File: config.mk
export PLATFORM = asap7
export DESIGN_NAME = io_irq_controller
export DESIGN_NICKNAME = d
export VERILOG_FILES = /design/src/rtl/io_irq_controller.sv
export SDC_FILE = /design/constraint.sdc
export NUM_CORES = 1
export LEC_CHECK = 0
export BUFFER_PORTS_ARGS = -buffer_cell BUFx2_ASAP7_75t_R
export CORE_ASPECT_RATIO = 0.6
export CORE_UTILIZATION = 35
export CORNER = BC
export DETAILED_ROUTE_END_ITERATION = 16
export GPL_TIMING_DRIVEN = 0
export PLACE_DENSITY = 0.89
export SYNTH_ARGS = -nofsm -noshare
export SYNTH_HDL_FRONTEND = slang
export SYNTH_SLANG_ARGS = --single-unit
File: constraint.sdc
# times in ps, capacitances in fF
create_clock -name clk -period 160 [get_ports clk]
set_input_delay 8 -clock clk [delete_from_list [all_inputs] [get_ports clk]]
set_output_delay 8 -clock clk [all_outputs]
set_load 2 [all_outputs]
File: src/rtl/io_irq_controller.sv
// Memory-mapped interrupt controller: masks device level lines, arbitrates one winner,
// runs a req/ack handshake and blocks until EOI. Define IRQ_ROUND_ROBIN_EN for rotating priority.
module io_irq_controller #(
  parameter int                    BITS       = 32,
  parameter int                    NUM_SRC    = 4,
  parameter logic [BITS-1:0]       ID_ADDR    = 32'hF0000900,
  parameter logic [BITS-1:0]       MASK_ADDR  = 32'hF0000904,
  parameter logic [BITS-1:0]       EOI_ADDR   = 32'hF0000908,
  parameter logic [NUM_SRC-1:0]    MASK_RESET = '0
) (
  input  logic               clk,
  input  logic               reset,
  input  logic               we,
  input  logic               re,
  input  logic [BITS-1:0]    memAddr,
  input  logic [BITS-1:0]    dataBusIn,
  output logic [BITS-1:0]    dataBusOut,
  input  logic [NUM_SRC-1:0] devIrq,
  output logic               intReq,
  input  logic               intAck,
  output logic [7:0]         intId
);

  typedef enum logic [1:0] {
    IDLE    = 2'd0,
    REQ     = 2'd1,
    SERVICE = 2'd2,
    HOLD    = 2'd3
  } state_t;

  state_t               state_q, state_d;
  logic [7:0]           cur_id_q, cur_id_d;
  logic [NUM_SRC-1:0]   mask_q, mask_d;
  logic                 eoi_err_q, eoi_err_d;
`ifdef IRQ_ROUND_ROBIN_EN
  logic [7:0]           rr_ptr_q, rr_ptr_d;
`endif

  logic [NUM_SRC-1:0]   eligible;
  logic [NUM_SRC-1:0]   cur_sel;
  logic                 cur_live;
  logic [7:0]           winner;
  logic                 rd_strobe;
  logic                 rd_id;
  logic                 rd_mask;
  logic                 wr_mask;
  logic                 wr_eoi;
  logic                 busy;
  logic                 unused_bits;

  function automatic logic [7:0] pick_fixed(input logic [NUM_SRC-1:0] elig);
    logic [7:0] win;
    win = '0;
    for (int i = NUM_SRC - 1; i >= 0; i--) begin
      if (elig[i]) win = 8'(i);
    end
    return win;
  endfunction

`ifdef IRQ_ROUND_ROBIN_EN
  // Scan upward from the pointer, wrapping, and keep the first hit.
  function automatic logic [7:0] pick_rr(input logic [NUM_SRC-1:0] elig,
                                         input logic [7:0] ptr);
    logic [7:0]         win;
    logic               found;
    logic [NUM_SRC-1:0] sh;
    int                 idx;
    win   = '0;
    found = 1'b0;
    for (int i = 0; i < NUM_SRC; i++) begin
      idx = (int'(ptr) + i) % NUM_SRC;
      sh  = elig >> idx;
      if (!found && sh[0]) begin
        win   = 8'(idx);
        found = 1'b1;
      end
    end
    return win;
  endfunction
`endif

  assign eligible  = devIrq & mask_q;
  assign cur_sel   = NUM_SRC'(1) << cur_id_q;
  assign cur_live  = |(eligible & cur_sel);
  assign rd_strobe = re & ~we;
  assign rd_id     = rd_strobe && (memAddr == ID_ADDR);
  assign rd_mask   = rd_strobe && (memAddr == MASK_ADDR);
  assign wr_mask   = we && (memAddr == MASK_ADDR);
  assign wr_eoi    = we && (memAddr == EOI_ADDR);
  assign busy      = (state_q == REQ) || (state_q == SERVICE);
  assign unused_bits = ^dataBusIn;

`ifdef IRQ_ROUND_ROBIN_EN
  assign winner = pick_rr(eligible, rr_ptr_q);
`else
  assign winner = pick_fixed(eligible);
`endif

  always_comb begin
    state_d   = state_q;
    cur_id_d  = cur_id_q;
    mask_d    = mask_q;
    eoi_err_d = eoi_err_q;
`ifdef IRQ_ROUND_ROBIN_EN
    rr_ptr_d  = rr_ptr_q;
`endif
    if (wr_mask) mask_d = dataBusIn[NUM_SRC-1:0];
    // Read-clear comes first so an EOI mismatch in the same cycle still sets the flag.
    if (rd_id) eoi_err_d = 1'b0;
    case (state_q)
      IDLE: begin
        if (|eligible) begin
          cur_id_d = winner;
          state_d  = REQ;
        end
      end
      REQ: begin
        if (intAck) state_d = SERVICE;
        else if (!cur_live) state_d = IDLE;
      end
      SERVICE: begin
        if (wr_eoi) begin
          if (dataBusIn[7:0] == cur_id_q) begin
            state_d = HOLD;
`ifdef IRQ_ROUND_ROBIN_EN
            rr_ptr_d = (cur_id_q == 8'(NUM_SRC - 1)) ? 8'd0 : cur_id_q + 8'd1;
`endif
          end else begin
            eoi_err_d = 1'b1;
          end
        end
      end
      HOLD: state_d = IDLE;
      default: state_d = IDLE;
    endcase
  end

  always_ff @(posedge clk) begin
    if (reset) begin
      state_q   <= IDLE;
      cur_id_q  <= '0;
      mask_q    <= MASK_RESET;
      eoi_err_q <= 1'b0;
`ifdef IRQ_ROUND_ROBIN_EN
      rr_ptr_q  <= '0;
`endif
    end else begin
      state_q   <= state_d;
      cur_id_q  <= cur_id_d;
      mask_q    <= mask_d;
      eoi_err_q <= eoi_err_d;
`ifdef IRQ_ROUND_ROBIN_EN
      rr_ptr_q  <= rr_ptr_d;
`endif
    end
  end

  assign intReq = (state_q == REQ);
  assign intId  = cur_id_q;

  always_comb begin
    dataBusOut = '0;
    if (rd_id) begin
      dataBusOut[7:0] = cur_id_q;
      dataBusOut[8]   = busy;
      dataBusOut[9]   = eoi_err_q;
    end else if (rd_mask) begin
      dataBusOut[NUM_SRC-1:0] = mask_q;
    end
  end

endmodule

==> flow_summary_export.csv <==
group,metric,value,unit
sta,relSlewSlack,83.2,%
placed_design,io_buffers,56,
worst_setup_path,path_max_fanout,4,
placed_design,gp_congestion,0.539,
detailed_routing,routed_wl,395,um
grt,grt_use_total,6.54,%
layout,drive_gt1_share,46.5,%
outcome,status,"finished with violations",
sta,setup_viol,7,
floorplanning,start_util,36.6,%
worst_setup_path,cp.required,152,ps
logic_synthesis,synth_cells,147,
floorplanning,fp-row-count,18,
layout,most-common-layout-cells,"84 x BUFx2, 32 x TIELOx1, 24 x INVx1, 11 x BUFx3",
worst_setup_path,cp_top_family,"simple AND/OR/NAND/NOR gates",
logic_synthesis,ys.warnings.count,1,
clock_tree,cts_inserted_buffers,3,
sta,hold_viol,0,
floorplanning,fp.dieH,7.05,um
layout,nNetsFinal,315,
layout,area_growth,49.6,%
worst_setup_path,cp.arrival,171,ps
detailed_routing,viasPerCell,5.54,
floorplanning,coreArea,40.7,sq um
layout,postLayoutCellArea,22.2,sq um
detailed_routing,drt_iter0_markers,12,
worst_setup_path,path_cells,"BUFx6f, OR4x1, OR5x1, OR3x1, OR5x1, BUFx3, OAI22x1, BUFx3",
grt,overflow,0,
grt,grt_max_degree,9,
logic_synthesis,synth-seq-cells,9,
grt,grt_pass1_wl,621,um
power_and_ir_drop,power,229,uW
logic_synthesis,syn_area,14.9,sq um
sta,grt_setup_unrepaired,"yes",
outcome,violations,"negative setup slack",
floorplanning,fp.dieW,10.4,um
layout,n_antenna_cell,0,
clock_tree,cts_sinks,9,
clock_tree,cts_tree,"done",
detailed_routing,avgRoutedWirePerCell,1.43,um
clock_tree,root_buffer,"BUFx2",
grt,grt_pass1_vias,1588,
clock_tree,clk_pin_slew,14,ps
sta,hold_ws,5.41,ps
sta,post-route-min-period,179,ps
layout,final.fill_count,239,
worst_setup_path,end_kind,"primary output",
layout,layout_commonest_cell,"BUFx2",
worst_setup_path,cp-start-kind,"input port",
logic_synthesis,yosysUniqueCellTypes,25,
logic_synthesis,synth-seq-area-share,17.6,%
clock_tree,h-tree-depth,1,
worst_hold_path,hold_path.class,"input port to register",
placed_design,place_ws,-31.5,ps
sta,finClkSkew,1.49,ps
sta,slew_viol_final,0,
floorplanning,die-area,73.4,sq um
clock_tree,clockBufferDepth,2,
logic_synthesis,syn_area_per_cell,0.101,sq um
sta,postLayoutSetupSlackWorst,-19.1,ps
detailed_routing,via_count,1534,
power_and_ir_drop,power_density,10300,nW/um^2
sta,finalSetupTns,-94.0,ps
power_and_ir_drop,power.leakage,0.0137,uW
detailed_routing,postRouteAntennaNets,0,
worst_setup_path,critPathKind,"input port to primary output",
placed_design,dp_hpwl,358,um
job,maxCapViolCount,0,
sta,worst_pin_slew,53.7,ps
detailed_routing,drc,0,
worst_setup_path,cpPeakStageDelay,31,ps
sta,clock.fmax,5580,MHz
detailed_routing,dr.pass1.iters,4,
clock_tree,clk_latency,29,ps
power_and_ir_drop,max-vdd-ir-drop,0.00260,V
worst_setup_path,crit_slowest_cell,"OR5x1",
placed_design,place_area,21.4,sq um
worst_setup_path,crit_buf_inv,3,
sta,finalCritPeriodShare,112,%
floorplanning,num_io_pins,114,
==> worst paths after layout <==
check | depth (start not counted) | slack (ps) | start | to
setup / recovery | 8 | -19 | memAddr[0] | dataBusOut[0]
hold / removal | 3 | 5 | intAck | state_q[1]
setup reg to reg | 6 | -5 | intId[0] | state_q[0]
hold reg to reg | 1 | 45 | mask_q[3] | mask_q[3]
==> synthesized netlist by cell type <==
master / instances / area (sq um)
AOI211x1: 4 / 0.700
NOR2x1: 7 / 0.612
DFFHQNx1: 9 / 2.62
AO21x1: 1 / 0.0875
AND3x1: 8 / 0.700
AND2x2: 3 / 0.262
AND4x1: 7 / 0.714
NOR3x1: 2 / 0.321
OR4x1: 10 / 1.02
AO32x1: 2 / 0.233
TIELOx1: 1 / 0.0437
OR3x1: 6 / 0.525
OR2x2: 4 / 0.350
BUFx2: 34 / 2.48
AO22x1: 2 / 0.262
OAI22x1: 3 / 0.437
AO31x2: 1 / 0.233
NAND3x1: 2 / 0.321
BUFx3: 1 / 0.0875
XNOR2x2: 2 / 0.321
OR5x1: 7 / 0.816
NAND2x1: 4 / 0.350
INVx1: 24 / 1.05
OA21x2: 2 / 0.204
OA211x2: 1 / 0.117
==> layout make-up <==
class / count / area [sq um] / share of cell area, %
buffer: 35 / 2.58 / 11.6
clock buffer: 4 / 0.292 / 1.31
inverter: 24 / 1.05 / 4.72
multi-input combinational: 78 / 8.60 / 38.7
sequential: 9 / 2.62 / 11.8
tap: 36 / 1.05 / 4.72
tie: 32 / 1.40 / 6.29
timing repair buffer: 59 / 4.65 / 20.9
==> metrics by stage <==
stage / util (%) / cells
finish: 54.7 / 277
global placement: 52.5 / 270
floorplan: - / 178
detailed placement: 52.5 / 270
CTS: 54.5 / 277
global route: 54.7 / 277
==> per-layer routing <==
layer	share of wire [%]	wire length [um]	GRT usage, %	vias to the layer above
M7	0	0	0	-
M2	36	143	12.7	690
M4	14	54	4.18	62
M5	12	48	4.38	0
M3	38	149	11.4	142
M6	0	0	0	0
M1	-	-	-	640
==> report_power, final <==
group	switching (uW)	internal, uW
clock network	31.2	33.1
logic	36.6	43.1
registers	0.00767	84.8
total	67.8	161
==> cells by family (layout without fill, tap and decap cells) <==
kind of cell	Yosys count	count (layout)	synth area share, %
other	1	32	0.294
buffers and inverters	59	122	24.3
AOI/OAI and AO/OA	16	16	15.3
xor gates and xnor gates	2	2	2.16
DFF	9	9	17.6
and+or+nand+nor	60	60	40.3
==> worst min-delay path, stage by stage <==
cell    delay, ps
BUFx2          12
AO21x1         14
AND2x2         13
==> flip-flops by register name, summed over array words and instances, names as in the netlist <==
signal and count:
eoi_err_q 1, intId 2, mask_q 4, state_q 2
==> repair_timing <==
item,in CTS,in global routing
resized for setup,14,3
pin swaps,6,6
endpoints found under the setup margin,7,7
hold buffers,1,0
setup buffers,2,0
hold endpoints to repair,4,0
No activity file was read; power rests on OpenSTA's default activity.
